===== src/rtl/ex_stage.sv =====
// ============================================================================
// ex_stage -- pipeline execute stage
//
// Purpose:
//   Sits between the ID/EX and EX/MEM pipeline registers. It does three jobs:
//   - picks each operand from the EX/MEM or MEM/WB forwarding paths, or from
//     the ID/EX operand value;
//   - computes single-cycle ALU results combinationally;
//   - runs a WIDTH-iteration shift-add multiplier and a restoring unsigned
//     divider under a small FSM. stall_o is held high towards the hazard unit
//     for the whole multi-cycle operation.
//
// Optional feature (macro EX_HILO_EN):
//   When defined, a HI register captures the high product half (MUL) or the
//   remainder (DIVU), and aluop 4'hE (MFHI) reads it back. When undefined,
//   those bits are dropped and aluop 4'hE returns zero.
//
// Ports:
//   CLK, RST               clock (posedge), asynchronous active-high reset
//   aluop_i                operation code from ID/EX
//   alusrc1_i, alusrc2_i   operand values from ID/EX
//   regsrc1_i, regsrc2_i   source register indices (NOREG = no register)
//   regwrite_i, regdst_i   writeback enable / destination from ID/EX
//   exmem_*                EX/MEM forwarding source (regwrite, regdst, result)
//   memwb_*                MEM/WB forwarding source (regwrite, regdst, result)
//   result_o, zero_o       ALU result to EX/MEM and its zero flag
//   regwrite_o             regwrite_i, forced low while stalled
//   regdst_o               regdst_i passthrough
//   stall_o                freeze IF/ID and ID/EX, bubble EX/MEM
// ============================================================================
module ex_stage #(
   parameter int         WIDTH = 16,
   parameter logic [3:0] NOREG = 4'hF
) (
   input  logic             CLK,
   input  logic             RST,
   input  logic [3:0]       aluop_i,
   input  logic [WIDTH-1:0] alusrc1_i,
   input  logic [WIDTH-1:0] alusrc2_i,
   input  logic [3:0]       regsrc1_i,
   input  logic [3:0]       regsrc2_i,
   input  logic             regwrite_i,
   input  logic [3:0]       regdst_i,
   input  logic             exmem_regwrite_i,
   input  logic [3:0]       exmem_regdst_i,
   input  logic [WIDTH-1:0] exmem_result_i,
   input  logic             memwb_regwrite_i,
   input  logic [3:0]       memwb_regdst_i,
   input  logic [WIDTH-1:0] memwb_result_i,
   output logic [WIDTH-1:0] result_o,
   output logic             zero_o,
   output logic             regwrite_o,
   output logic [3:0]       regdst_o,
   output logic             stall_o
);

   localparam int CNT_W = $clog2(WIDTH);

   localparam logic [1:0] ST_IDLE = 2'd0;
   localparam logic [1:0] ST_RUN  = 2'd1;
   localparam logic [1:0] ST_DONE = 2'd2;

   localparam logic [3:0] OP_ADD  = 4'h0;
   localparam logic [3:0] OP_SUB  = 4'h1;
   localparam logic [3:0] OP_AND  = 4'h2;
   localparam logic [3:0] OP_OR   = 4'h3;
   localparam logic [3:0] OP_XOR  = 4'h4;
   localparam logic [3:0] OP_NOT  = 4'h5;
   localparam logic [3:0] OP_SLL  = 4'h6;
   localparam logic [3:0] OP_SRL  = 4'h7;
   localparam logic [3:0] OP_SRA  = 4'h8;
   localparam logic [3:0] OP_SLT  = 4'h9;
   localparam logic [3:0] OP_SLTU = 4'hA;
   localparam logic [3:0] OP_PASB = 4'hB;
   localparam logic [3:0] OP_MUL  = 4'hC;
   localparam logic [3:0] OP_DIVU = 4'hD;
   localparam logic [3:0] OP_MFHI = 4'hE;
   localparam logic [3:0] OP_PASA = 4'hF;

   logic [1:0]       state_r;
   logic [CNT_W-1:0] cnt_r;
   logic [WIDTH-1:0] a_r;          // latched multiplicand
   logic [WIDTH-1:0] b_r;          // latched divisor
   logic             div_r;        // 1: divide in progress, 0: multiply
   logic [WIDTH-1:0] hi_r;         // product high half / partial remainder
   logic [WIDTH-1:0] lo_r;         // multiplier->product low / dividend->quotient

   logic [WIDTH-1:0] op_a_s;
   logic [WIDTH-1:0] op_b_s;
   logic             is_muldiv_s;
   logic [WIDTH-1:0] hi_nxt_s;
   logic [WIDTH-1:0] lo_nxt_s;
   logic [WIDTH:0]   add_s;
   logic [WIDTH:0]   trial_s;
   logic [WIDTH-1:0] alu_s;
   logic [WIDTH-1:0] hi_val_s;
   logic [WIDTH-1:0] result_s;
   logic             stall_s;
   logic [CNT_W-1:0] sh_s;

   assign is_muldiv_s = (aluop_i == OP_MUL) || (aluop_i == OP_DIVU);
   assign sh_s        = op_b_s[CNT_W-1:0];

   // Operand A source select; EX/MEM is newer than MEM/WB so it wins
   always_comb begin
      if ((regsrc1_i != NOREG) && exmem_regwrite_i && (exmem_regdst_i == regsrc1_i)) begin
         op_a_s = exmem_result_i;
      end else if ((regsrc1_i != NOREG) && memwb_regwrite_i && (memwb_regdst_i == regsrc1_i)) begin
         op_a_s = memwb_result_i;
      end else begin
         op_a_s = alusrc1_i;
      end
   end

   // Operand B source select; same priority as operand A
   always_comb begin
      if ((regsrc2_i != NOREG) && exmem_regwrite_i && (exmem_regdst_i == regsrc2_i)) begin
         op_b_s = exmem_result_i;
      end else if ((regsrc2_i != NOREG) && memwb_regwrite_i && (memwb_regdst_i == regsrc2_i)) begin
         op_b_s = memwb_result_i;
      end else begin
         op_b_s = alusrc2_i;
      end
   end

   // One mul/div iteration. Both share the {hi_r, lo_r} pair:
   // the multiply adds into hi and shifts the whole pair right;
   // the divide shifts the pair left and keeps the trial subtract when it
   // is non-negative. A zero divisor therefore yields all-ones quotient
   // and the dividend as remainder without special casing.
   always_comb begin
      add_s   = {1'b0, hi_r} + {1'b0, a_r};
      trial_s = {hi_r, lo_r[WIDTH-1]} - {1'b0, b_r};
      if (div_r) begin
         if (!trial_s[WIDTH]) begin
            hi_nxt_s = trial_s[WIDTH-1:0];
            lo_nxt_s = {lo_r[WIDTH-2:0], 1'b1};
         end else begin
            hi_nxt_s = {hi_r[WIDTH-2:0], lo_r[WIDTH-1]};
            lo_nxt_s = {lo_r[WIDTH-2:0], 1'b0};
         end
      end else begin
         if (lo_r[0]) begin
            {hi_nxt_s, lo_nxt_s} = {add_s, lo_r[WIDTH-1:1]};
         end else begin
            {hi_nxt_s, lo_nxt_s} = {1'b0, hi_r, lo_r[WIDTH-1:1]};
         end
      end
   end

   // FSM and mul/div datapath registers; operands are captured at issue so
   // the forwarding sources may drain freely during the stall
   always_ff @(posedge CLK or posedge RST) begin
      if (RST) begin
         state_r <= ST_IDLE;
         cnt_r   <= {CNT_W{1'b0}};
         a_r     <= {WIDTH{1'b0}};
         b_r     <= {WIDTH{1'b0}};
         div_r   <= 1'b0;
         hi_r    <= {WIDTH{1'b0}};
         lo_r    <= {WIDTH{1'b0}};
      end else begin
         case (state_r)
            ST_IDLE: begin
               if (is_muldiv_s) begin
                  state_r <= ST_RUN;
                  cnt_r   <= {CNT_W{1'b0}};
                  a_r     <= op_a_s;
                  b_r     <= op_b_s;
                  div_r   <= (aluop_i == OP_DIVU);
                  hi_r    <= {WIDTH{1'b0}};
                  lo_r    <= (aluop_i == OP_DIVU) ? op_a_s : op_b_s;
               end else begin
                  state_r <= ST_IDLE;
               end
            end
            ST_RUN: begin
               hi_r  <= hi_nxt_s;
               lo_r  <= lo_nxt_s;
               cnt_r <= cnt_r + {{(CNT_W-1){1'b0}}, 1'b1};
               if (cnt_r == CNT_W'(WIDTH - 1)) begin
                  state_r <= ST_DONE;
               end else begin
                  state_r <= ST_RUN;
               end
            end
            ST_DONE: begin
               // never re-arm on the same instruction: ID/EX advances now
               state_r <= ST_IDLE;
            end
            default: begin
               state_r <= ST_IDLE;
            end
         endcase
      end
   end

`ifdef EX_HILO_EN
   logic [WIDTH-1:0] hilo_r;

   // HI register: captures high product half or remainder when the op retires
   always_ff @(posedge CLK or posedge RST) begin
      if (RST) begin
         hilo_r <= {WIDTH{1'b0}};
      end else if (state_r == ST_DONE) begin
         hilo_r <= hi_r;
      end else begin
         hilo_r <= hilo_r;
      end
   end

   assign hi_val_s = hilo_r;
`else
   assign hi_val_s = {WIDTH{1'b0}};
`endif

   // Single-cycle ALU on the forwarded operands
   always_comb begin
      alu_s = {WIDTH{1'b0}};
      case (aluop_i)
         OP_ADD:  alu_s = op_a_s + op_b_s;
         OP_SUB:  alu_s = op_a_s - op_b_s;
         OP_AND:  alu_s = op_a_s & op_b_s;
         OP_OR:   alu_s = op_a_s | op_b_s;
         OP_XOR:  alu_s = op_a_s ^ op_b_s;
         OP_NOT:  alu_s = ~op_a_s;
         OP_SLL:  alu_s = op_a_s << sh_s;
         OP_SRL:  alu_s = op_a_s >> sh_s;
         OP_SRA:  alu_s = $signed(op_a_s) >>> sh_s;
         OP_SLT:  alu_s = {{(WIDTH-1){1'b0}}, ($signed(op_a_s) < $signed(op_b_s))};
         OP_SLTU: alu_s = {{(WIDTH-1){1'b0}}, (op_a_s < op_b_s)};
         OP_PASB: alu_s = op_b_s;
         OP_MFHI: alu_s = hi_val_s;
         OP_PASA: alu_s = op_a_s;
         default: alu_s = {WIDTH{1'b0}};    // MUL/DIVU go through the FSM
      endcase
   end

   // Stall request; reset must release the hazard unit immediately
   always_comb begin
      if (RST) begin
         stall_s = 1'b0;
      end else begin
         case (state_r)
            ST_IDLE: stall_s = is_muldiv_s;
            ST_RUN:  stall_s = 1'b1;
            default: stall_s = 1'b0;
         endcase
      end
   end

   // Result select: latched mul/div result on retire, ALU otherwise
   always_comb begin
      case (state_r)
         ST_DONE: result_s = lo_r;
         ST_RUN:  result_s = {WIDTH{1'b0}};
         default: result_s = alu_s;
      endcase
   end

   assign result_o   = result_s;
   assign zero_o     = (result_s == {WIDTH{1'b0}});
   assign stall_o    = stall_s;
   assign regwrite_o = stall_s ? 1'b0 : regwrite_i;
   assign regdst_o   = regdst_i;

endmodule


===== config.mk =====
export PLATFORM = asap7
export DESIGN_NAME = ex_stage
export DESIGN_NICKNAME = d
export VERILOG_FILES = /design/src/rtl/ex_stage.sv
export SDC_FILE = /design/constraint.sdc
export NUM_CORES = 1
export LEC_CHECK = 0
export BUFFER_PORTS_ARGS = -buffer_cell BUFx4_ASAP7_75t_R
export CAP_MARGIN = 20
export CORE_UTILIZATION = 50
export CORNER = TC
export CTS_CLUSTER_DIAMETER = 5
export CTS_CLUSTER_SIZE = 30
export DETAILED_ROUTE_END_ITERATION = 10
export MAX_ROUTING_LAYER = M5
export PLACE_DENSITY = 0.79
export SLEW_MARGIN = 10
export SYNTH_ARGS = -nofsm -noshare
export SYNTH_HDL_FRONTEND = slang
export SYNTH_SLANG_ARGS = --single-unit

===== constraint.sdc =====
# times in ps, capacitances in fF
create_clock -name CLK -period 1650 [get_ports CLK]
set_input_delay 0 -clock CLK [delete_from_list [all_inputs] [get_ports CLK]]
set_output_delay 0 -clock CLK [all_outputs]
set_load 1 [all_outputs]

Word-level counts from Yosys, hierarchy flattened
Cells that the tools add are included.
Widths: inputs -> output; s select.
- reductions and logical operators: 15
- muxes and demuxes: 25
- equal/unequal tests: 24
- add/sub/neg operators: 5
- order comparisons: 2
- shift-type cells: 3
- bitwise logic cells: 4
- operators with widths (kind ; count):
    $pmux 16 s13 ; 1
    $mux 16 ; 12
    $pmux 16 s2 ; 3
    $eq 4x4->1 const B ; 8
    $lt 16x16->1 ; 2
    $add 16x16->17 ; 1
    $sub 17x16->17 ; 1
    $add 16x16->16 ; 1
    $and 16x16->16 ; 1
    $eq 4x3->1 const B ; 4
    $eq 4x4->1 ; 4
    $logic_not 16->1 ; 1
    $not 16->16 ; 1
    $or 16x16->16 ; 1
    $shl 16x4->16 ; 1
    $shr 16x4->16 ; 1
    $sshr 16x4->16 ; 1
    $sub 16x16->16 ; 1
    $xor 16x16->16 ; 1
    $eq 4x2->1 const B ; 2
    $logic_and 1x1->1 ; 8
    $ne 4x4->1 const B ; 2
    $pmux 4 s2 ; 1
    $add 4x1->4 const B ; 1
    14 further kinds ; 18
- bits in registers: 71
- bits of input ports: 93
- word-level logic and storage cells: 85

Longest topological paths before layout
Gate-level depths: netlist of run 1.
- depth in word-level cells: 9
- depth in mapped cells: 25
- gate-level depth less buffers: 22

Worst setup path after synthesis of run 1
Ideal clock, no wire load.
- path type: in2out
- start: input regsrc2_i[0]
- end: output zero_o
- stages: 22
- path slack: 1015.9 ps
- arrival time: 634.1 ps
- data required time: 1650.0 ps
- cell sequence: BUFx6f -> XOR2x1 -> OR4x2 -> OR3x1 -> OA31x2 -> OR3x1 -> BUFx6f -> AO21x1 -> OA31x2 -> OA31x2 -> OAI21x1 -> INVx1 -> MAJx2 -> MAJx2 -> FAx1 -> NAND2x1 -> AND5x1 -> AND3x1 -> AOI21x1 -> AOI221x1 -> AND5x1 -> AND4x2
- cells in the longest elaborated chain, start to end: 9
- elaborated cells between the ends (all ways): 22
- RTL lines (item ; line ; source):
    start: declaration ; 41 ; input logic [3:0] regsrc2_i,
    $ne 4x4->1 ; 117, 119 ;
    $logic_and 1x1->1 (2 in a row) ; 119 ; end else if ((regsrc2_i != NOREG) && memwb_regwrite_i && (memwb_regdst_i == regsrc2_i)) begin
    $mux 16 ; 119 ;
    $mux 16 (*) ; 117 ; if ((regsrc2_i != NOREG) && exmem_regwrite_i && (exmem_regdst_i == regsrc2_i)) begin
    $add 16x16->16 (tied with other cells) ; 221 ; OP_ADD: alu_s = op_a_s + op_b_s;
    $pmux 16 s13 (*) ; 220 ; case (aluop_i)
    $pmux 16 s2 (*) ; 254 ; case (state_r)
    $logic_not 16->1 (*) ; 262 ; assign zero_o = (result_s == {WIDTH{1'b0}});
    end: declaration ; 51 ; output logic zero_o,
Mark *: on every way between the ends. The rest lies on a longest branch, timed or not.

Worst setup path after layout of run 1
- start: input regsrc2_i[3]
- end: output zero_o
The elaborated chain is that of the path after synthesis.

==> results.cfg, run 1 <==
[drt]
ant_nets = 0
routed_wl_mm = 6.10
dr.first_iter.drc_count = 802
drt-pass1-iter-count = 4
drc_errors = 0
via_per_inst = 9.53
wl_per_cell_um = 3.18
via_count = 18300

[setup_path]
critPathBufInv = 3
worst-endpoint-arrival_ps = 804
r2r-start = hi_r[1]$_DFFE_PP0P_
endpoint_kind = primary output
critPathMaxStageDelay_ps = 89
cp_slowest_cell = AO21x1
startpoint_type = primary input
reg2reg_depth = 18
worstReg2RegEnd = hi_r[12]$_DFFE_PP0P_
cp_max_fo = 45
worst-setup-path-type = primary input to primary output
rrSetupSlack_ps = 1008
worstPathCellList = BUFx4 -> XOR2x2 -> AO21x1 -> OR4x1 -> AO31x2 -> AO21x1 -> AOI211x1 -> OA31x2 -> OA31x2 -> OAI21x1 -> INVx1 -> MAJx2 -> MAJx2 -> FAx1 -> NAND2x1 -> AND5x1 -> AND3x1 -> AOI21x1 -> AOI221x1 -> AND5x1 -> AND4x2 -> BUFx4
required_ps = 1650
critical_path.top_delay_family = compound AO/OA/AOI/OAI gates

[timing]
max_freq_mhz = 1240
tightest_slew_ps = 241
slew_viol_final = 0
min_period_over_period_pct = 48.7
finalSetupViolCount = 0
hold_viol_final = 0
rsz0062_at_grt = false
finalCriticalPeriod_ps = 804
slew_headroom_pct = 24.7
setup_tns_ps = 0
skew_ps = 5.87

[synth]
postSynthAreaPerCell_um2 = 0.117
yosysUniqueCellTypes = 58
ys_warn_count = 1
synth_flop_cell = DFFASRHQNx1
synth_area_leaders = DFFASRHQNx1 (13%), AO21x1 (7.3%), AND3x1 (6.2%)
synth_top_area_share_pct = 13.4
ys_ff_latch = 71
yosysSeqAreaShare_pct = 13.4
synth_top_area_cell = DFFASRHQNx1
netlist_top_cells_count = AO21x1 (168), AND3x1 (143), INVx1 (126)
synth_area_um2 = 200
yosys.cell_count.top_type = AO21x1
async_flop_share_pct = 100
synthCells = 1709

[place]
gp_congestion = 0.820
dp.cells = 1901
numPortBuffers = 107
place_area_um2 = 208
hpwl_mm = 4.73

[grt]
grt_pass1_wl_mm = 8.96
grt_pass1_vias = 15700
grtUsageTotal_pct = 19.1
grt_max_degree = 58
overflow = 0

[min_path]
hold_path_end = regdst_o[2]
hp-start = regdst_i[2]
hp-class = primary input to primary output
worstHoldPathCells = 0

[clocking]
cts-root-buf = BUFx4
clock_sinks = 71
clk_path_buf_depth = 2
cts_inserted_buffers = 9
cts_resized = 0
holdBufCountCts = 3
h-tree-depth = 3
postCtsSetupBuffers = 0
cts_tree = built
worst_skew_pair.late_latency_ps = 66

[layout]
final_core_util_pct = 53.3
diodes = 0
drive_gt1_share_pct = 35.6
fill_cells = 2040
area_growth_pct = 4.68
final_cells = 1920
finish.net_count = 1873
fin_area_um2 = 210
multi_input_area_um2 = 156
register_area_um2 = 26.9

[run]
max-cap-violations = 0

[floorplan]
initial_core_util_pct = 50.9
fp.dieW_um = 22.0
rows = 73
ios = 116
die_h_um = 22.0
core-area_um2 = 394
dieArea_um2 = 485

[power]
p_comb_share_pct = 72.7
ir_worst_vdd_mv = 1.82
power.leakage_nw = 155
power_switching_uw = 283
p_per_area_mw_per_mm2 = 2990
swShare_pct = 45.1
seqPwrFrac_pct = 21.0
clkPwrFrac_pct = 6.3
power_uw = 628
internal-power_uw = 345

[status]
status = finished clean
==> routing by layer <==
layer	global-route usage, %	wire length [µm]
M3	28.9	2820
M6	-	0
M2	33.1	1830
M5	3.49	257
M7	-	0
M4	6.08	1190
==> cell usage in the layout (no fill, tap or decap), types with 18 or more instances in the layout <==
master       count
AND2x2         111
AND3x1         143
AND4x1          39
AO21x1         168
AO221x1         42
AO31x2          29
AO32x1          29
AOI211x1        18
AOI21x1         24
AOI221x1        18
BUFx4          116
DFFASRHQNx1     71
INVx1          125
MAJx2           40
NAND2x1        111
NOR2x1          52
OA211x2         64
OA21x2          61
OA31x2          31
OAI21x1         39
OR2x2           45
OR3x1           93
OR4x1           26
TIEHIx1         71
XNOR2x2         52
==> cell families after synthesis <==
logic type / synth area share, %
fa+ha+maj: 3.74
buf+inv: 8.57
simple gates: 30.5
other cells: 0.0218
flops: 13.4
compound gates: 38.4
xor+xnor: 5.38
==> how the worst max path moves through the flow <==
stage / from / endpoint / cells past startpoint
4_1_cts: regsrc2_i[3] / zero_o / 22
5_1_grt: regsrc2_i[3] / zero_o / 22
3_3_place_gp: regsrc2_i[3] / zero_o / 22
6_report: regsrc2_i[3] / zero_o / 22
2_1_floorplan: regsrc2_i[0] / zero_o / 22
3_5_place_dp: regsrc2_i[3] / zero_o / 22
==> per-stage QoR <==
| step | setup WS, ps | hold slack (ps) |
|---|---|---|
| floorplan | 1016 | 13.6 |
| global placement | 866 | 0.0237 |
| detailed placement | 864 | 0.0237 |
| CTS | 863 | 0.0237 |
| global route | 831 | 0.0362 |
| finish | 846 | 0.0221 |
==> registers in the layout (all words and copies together) (netlist names) <==
register and count:
state_r 2, b_r 16, lo_r 16, a_r 16
cnt_r 4, div_r 1, hi_r 16
==> area by class of cell <==
type,instances,share of cell area [%]
Multi-Input combinational cell,1372,74.5
Inverter,130,2.74
Tie cell,71,1.48
Clock inverter,3,0.125
Clock buffer,13,0.799
Tap cell,146,2.03
Timing Repair Buffer,114,5.50
Sequential cell,71,12.8
==> power groups by stage <==
stage	combinational [mW]	sequential (mW)	clock, mW
3_5_place_dp	0.451	0.133	0
6_report	0.457	0.132	0.0393
4_1_cts	0.452	0.131	0.0392
3_3_place_gp	0.445	0.132	0
2_1_floorplan	0.425	0.113	0
5_1_grt	0.472	0.134	0.0410
==> worst reg2reg max path: stages (launching register included) <==
cell	delay, ps
DFFASRHQNx1	84
INVx1	35
FAx1	28
INVx1	19
FAx1	26
FAx1	46
FAx1	41
MAJx2	38
MAJx2	32
MAJx2	30
MAJx2	31
MAJx2	30
MAJx2	31
MAJx2	30
MAJx2	29
XNOR2x2	29
OR3x1	29
AO32x1	30
AO21x1	23
(Power assumes the default switching activity.)
==> inputs of run 2 (changes only) <==
--- a/config.mk
+++ b/config.mk
@@ -5,6 +5,7 @@
 export SDC_FILE = /design/constraint.sdc
 export NUM_CORES = 1
 export LEC_CHECK = 0
+export ABC_AREA = 1
 export BUFFER_PORTS_ARGS = -buffer_cell BUFx4_ASAP7_75t_R
 export CAP_MARGIN = 20
 export CORE_UTILIZATION = 50
==> constraint.sdc (replaced) <==
# times in ps, capacitances in fF
create_clock -name CLK -period 820 [get_ports CLK]
set_input_delay 0 -clock CLK [delete_from_list [all_inputs] [get_ports CLK]]
set_output_delay 0 -clock CLK [all_outputs]
set_load 1 [all_outputs]
==> run 2 against run 1 <==
  * The run now ends with negative hold slack unresolved
  * Combinational power up 110%
  * Synthesized area decreased by 2.2%
  * Design area is 0.65% higher
  * Largest cell class unchanged
  * Largest power group unchanged
  * Critical endpoint unchanged
  * Clock skew is 0.68 ps lower
  * Hold slack lost 8.5 ps
  * Clock power up 79%
  * Critical path type unchanged
  * Critical path depth is 9 higher
  * Count of clock-buffer cells in the layout decreased by 3
  * Die area shrank 2.0%
  * Power is 110% higher
  * Non-clock buffer count up 24
==> results.cfg, run 2 <==
[synth]
synthCells = 1828
yosysUniqueCellTypes = 38
synth_area_leaders = OAI21x1 (14%), DFFASRHQNx1 (14%), NOR2x1 (12%)
ys_warn_count = 1
synth_flop_cell = DFFASRHQNx1
yosysSeqAreaShare_pct = 13.7
postSynthAreaPerCell_um2 = 0.107
yosys.cell_count.top_type = NOR2x1
synth_area_um2 = 196
synth_top_area_cell = OAI21x1
netlist_top_cells_count = NOR2x1 (271), INVx1 (234), OAI21x1 (232)
async_flop_share_pct = 100
synth_top_area_share_pct = 13.8
ys_ff_latch = 71

[layout]
area_growth_pct = 7.75
final_common_cell = NOR2x1
final_core_util_pct = 54.2
drive_gt1_share_pct = 22.6
finish.net_count = 2060
diodes = 0
fill_cells = 2072
final_cells = 2107
fin_area_um2 = 211
layout_common_cells = NOR2x1 (271), INVx1 (233), OAI21x1 (232), NAND2x1 (207), AO21x1 (164)

[timing]
max_freq_mhz = 1370
slew_headroom_pct = 14.9
skew_ps = 5.19
hold_viol_final = 5
hold_ws_ps = -8.50
min_period_over_period_pct = 89.1
finalSetupViolCount = 0
rsz0062_at_grt = false
slew_viol_final = 0
tightest_slew_ps = 272
worst_slack_ps = 89.1
setup_tns_ps = 0
finalCriticalPeriod_ps = 731

[drt]
ant_nets = 0
wl_per_cell_um = 2.46
via_per_inst = 7.67
drt-pass1-iter-count = 4
m4_length_um = 684
drt-m2-wl_mm = 1.72
via_count = 16200
routed_wl_mm = 5.19
dr_wl_m3_mm = 2.57
dr.first_iter.drc_count = 308
drc_errors = 0

[clocking]
clock_sinks = 71
h-tree-depth = 3
path_clk_slew_ps = 26
cts-root-buf = BUFx4
cts_inserted_buffers = 9
clk_path_buf_depth = 2
cts_tree = built
worst_skew_pair.late_latency_ps = 67
postCtsSetupBuffers = 0

[setup_path]
worst-endpoint-arrival_ps = 731
critPathBufInv = 4
worst-setup-path-type = primary input to primary output
critical_path.top_delay_family = simple AND/OR/NAND/NOR gates
startpoint_type = primary input
endpoint_kind = primary output
crit_top_cell = NOR2x1
cp_max_fo = 20
critPathMaxStageDelay_ps = 64
required_ps = 820
cp_slowest_cell = XOR2x2

[grt]
grt_pass1_wl_mm = 7.97
grt_pass1_vias = 14800
grt_max_degree = 72
grtUsageTotal_pct = 17.1
overflow = 0

[place]
numPortBuffers = 107
hpwl_mm = 4.23
dp.cells = 2090
place_area_um2 = 209
gp_congestion = 0.810
dp_worst_setup_slack_ps = 94.1

[floorplan]
fp.dieW_um = 21.8
core-area_um2 = 390
initial_core_util_pct = 50.3
rows = 73
ios = 116
die_h_um = 21.8
dieArea_um2 = 475

[run]
max-cap-violations = 0

[power]
p_per_area_mw_per_mm2 = 6130
swShare_pct = 50.5
power_switching_uw = 653
seqPwrFrac_pct = 20.6
clkPwrFrac_pct = 5.4
ir_worst_vdd_mv = 2.72
power_mw = 1.29
p_comb_share_pct = 74.0
power.leakage_nw = 157
internal-power_uw = 640

[status]
status = complete, but fails checks
violations = negative hold slack

[min_path]
hp-class = primary input to asynchronous set/reset pin
==> run 2: changes by cell type in the layout (fill, tap and decap cells not counted), moves of 59 or more <==
cell and delta:
NOR2x1 +219, OAI21x1 +193, OA211x2 -59, AND3x1 -120, AOI21x1 +119, NAND2x1 +96
OR3x1 -78, INVx1 +108
==> run 2: cells by family after synthesis <==
kind of cell,count (synthesis),synth area share (%)
simple gates,687,33.0
buf+inv,326,9.08
xor+xnor,83,6.79
flops,71,13.7
compound gates,646,36.0
fa+ha+maj,14,1.35
other cells,1,0.0223
==> run 2: power by group through the flow <==
stage	Clock [mW]	Combinational, mW	Sequential (mW)
after global routing	0.0744	0.997	0.271
after CTS	0.0708	0.952	0.265
final	0.0703	0.957	0.267
after global placement	0	0.936	0.266
after detailed placement	0	0.951	0.267
after floorplan	0	0.863	0.236
==> run 2: final cells by class <==
cell class                      count  area, µm²  share of cell area [%]
Multi-Input combinational cell   1430        151                    71.6
Sequential cell                    71       26.9                    12.7
Timing Repair Buffer              138       13.7                    6.50
Inverter                          235       10.3                    4.88
Tap cell                          146       4.26                    2.02
Tie cell                           71       3.11                    1.47
Clock buffer                       10       1.09                   0.518
Clock inverter                      6      0.539                   0.255
==> run 2: path summary, 6_finish.rpt <==
check / from / end / slack (ps) / cells after the start
hold / removal: RST / b_r[15]$_DFFE_PP0P_ / -8 / 3
max in group asynchronous: RST / hi_r[1]$_DFFE_PP0P_ / 755 / 3
hold reg to reg: lo_r[9]$_DFFE_PP0P_ / lo_r[9]$_DFFE_PP0P_ / 58 / 1
min in group CLK: regdst_i[2] / regdst_o[2] / 0.02 / 0
setup reg to reg: lo_r[15]$_DFFE_PP0P_ / hi_r[9]$_DFFE_PP0P_ / 156 / 20
setup / recovery: regsrc1_i[0] / zero_o / 89 / 31
==> run 2: what timing repair did <==
item	CTS	global route
hold endpoints to repair	1	0
resized for setup	0	0
setup endpoints to repair	0	0
hold buffers	1	0
==> run 2: worst register-to-register path: stages, from the launching register on <==
cell and delay (ps):
DFFASRHQNx1 77, INVx1 37, NOR2x1 23, FAx1 30, INVx1 27, AOI22x1 18
AO21x1 27, NAND2x1 11, AO21x1 26, OR2x2 29, AOI21x1 22, AOI21x1 20
OAI21x1 22, AOI21x1 18, OAI21x1 29, NAND3x1 15, NAND2x1 82, NAND2x1 74
NOR2x1 27, NOR2x1 17, OAI21x1 13
==> run 2: per-layer routing <==
layer	GRT usage, %	share of wire (%)	vias up
M1	-	-	6103
M3	27.2	50	1273
M7	-	0	-
M4	3.50	13	124
M6	-	0	0
M2	29.6	33	8660
M5	3.40	4.0	0
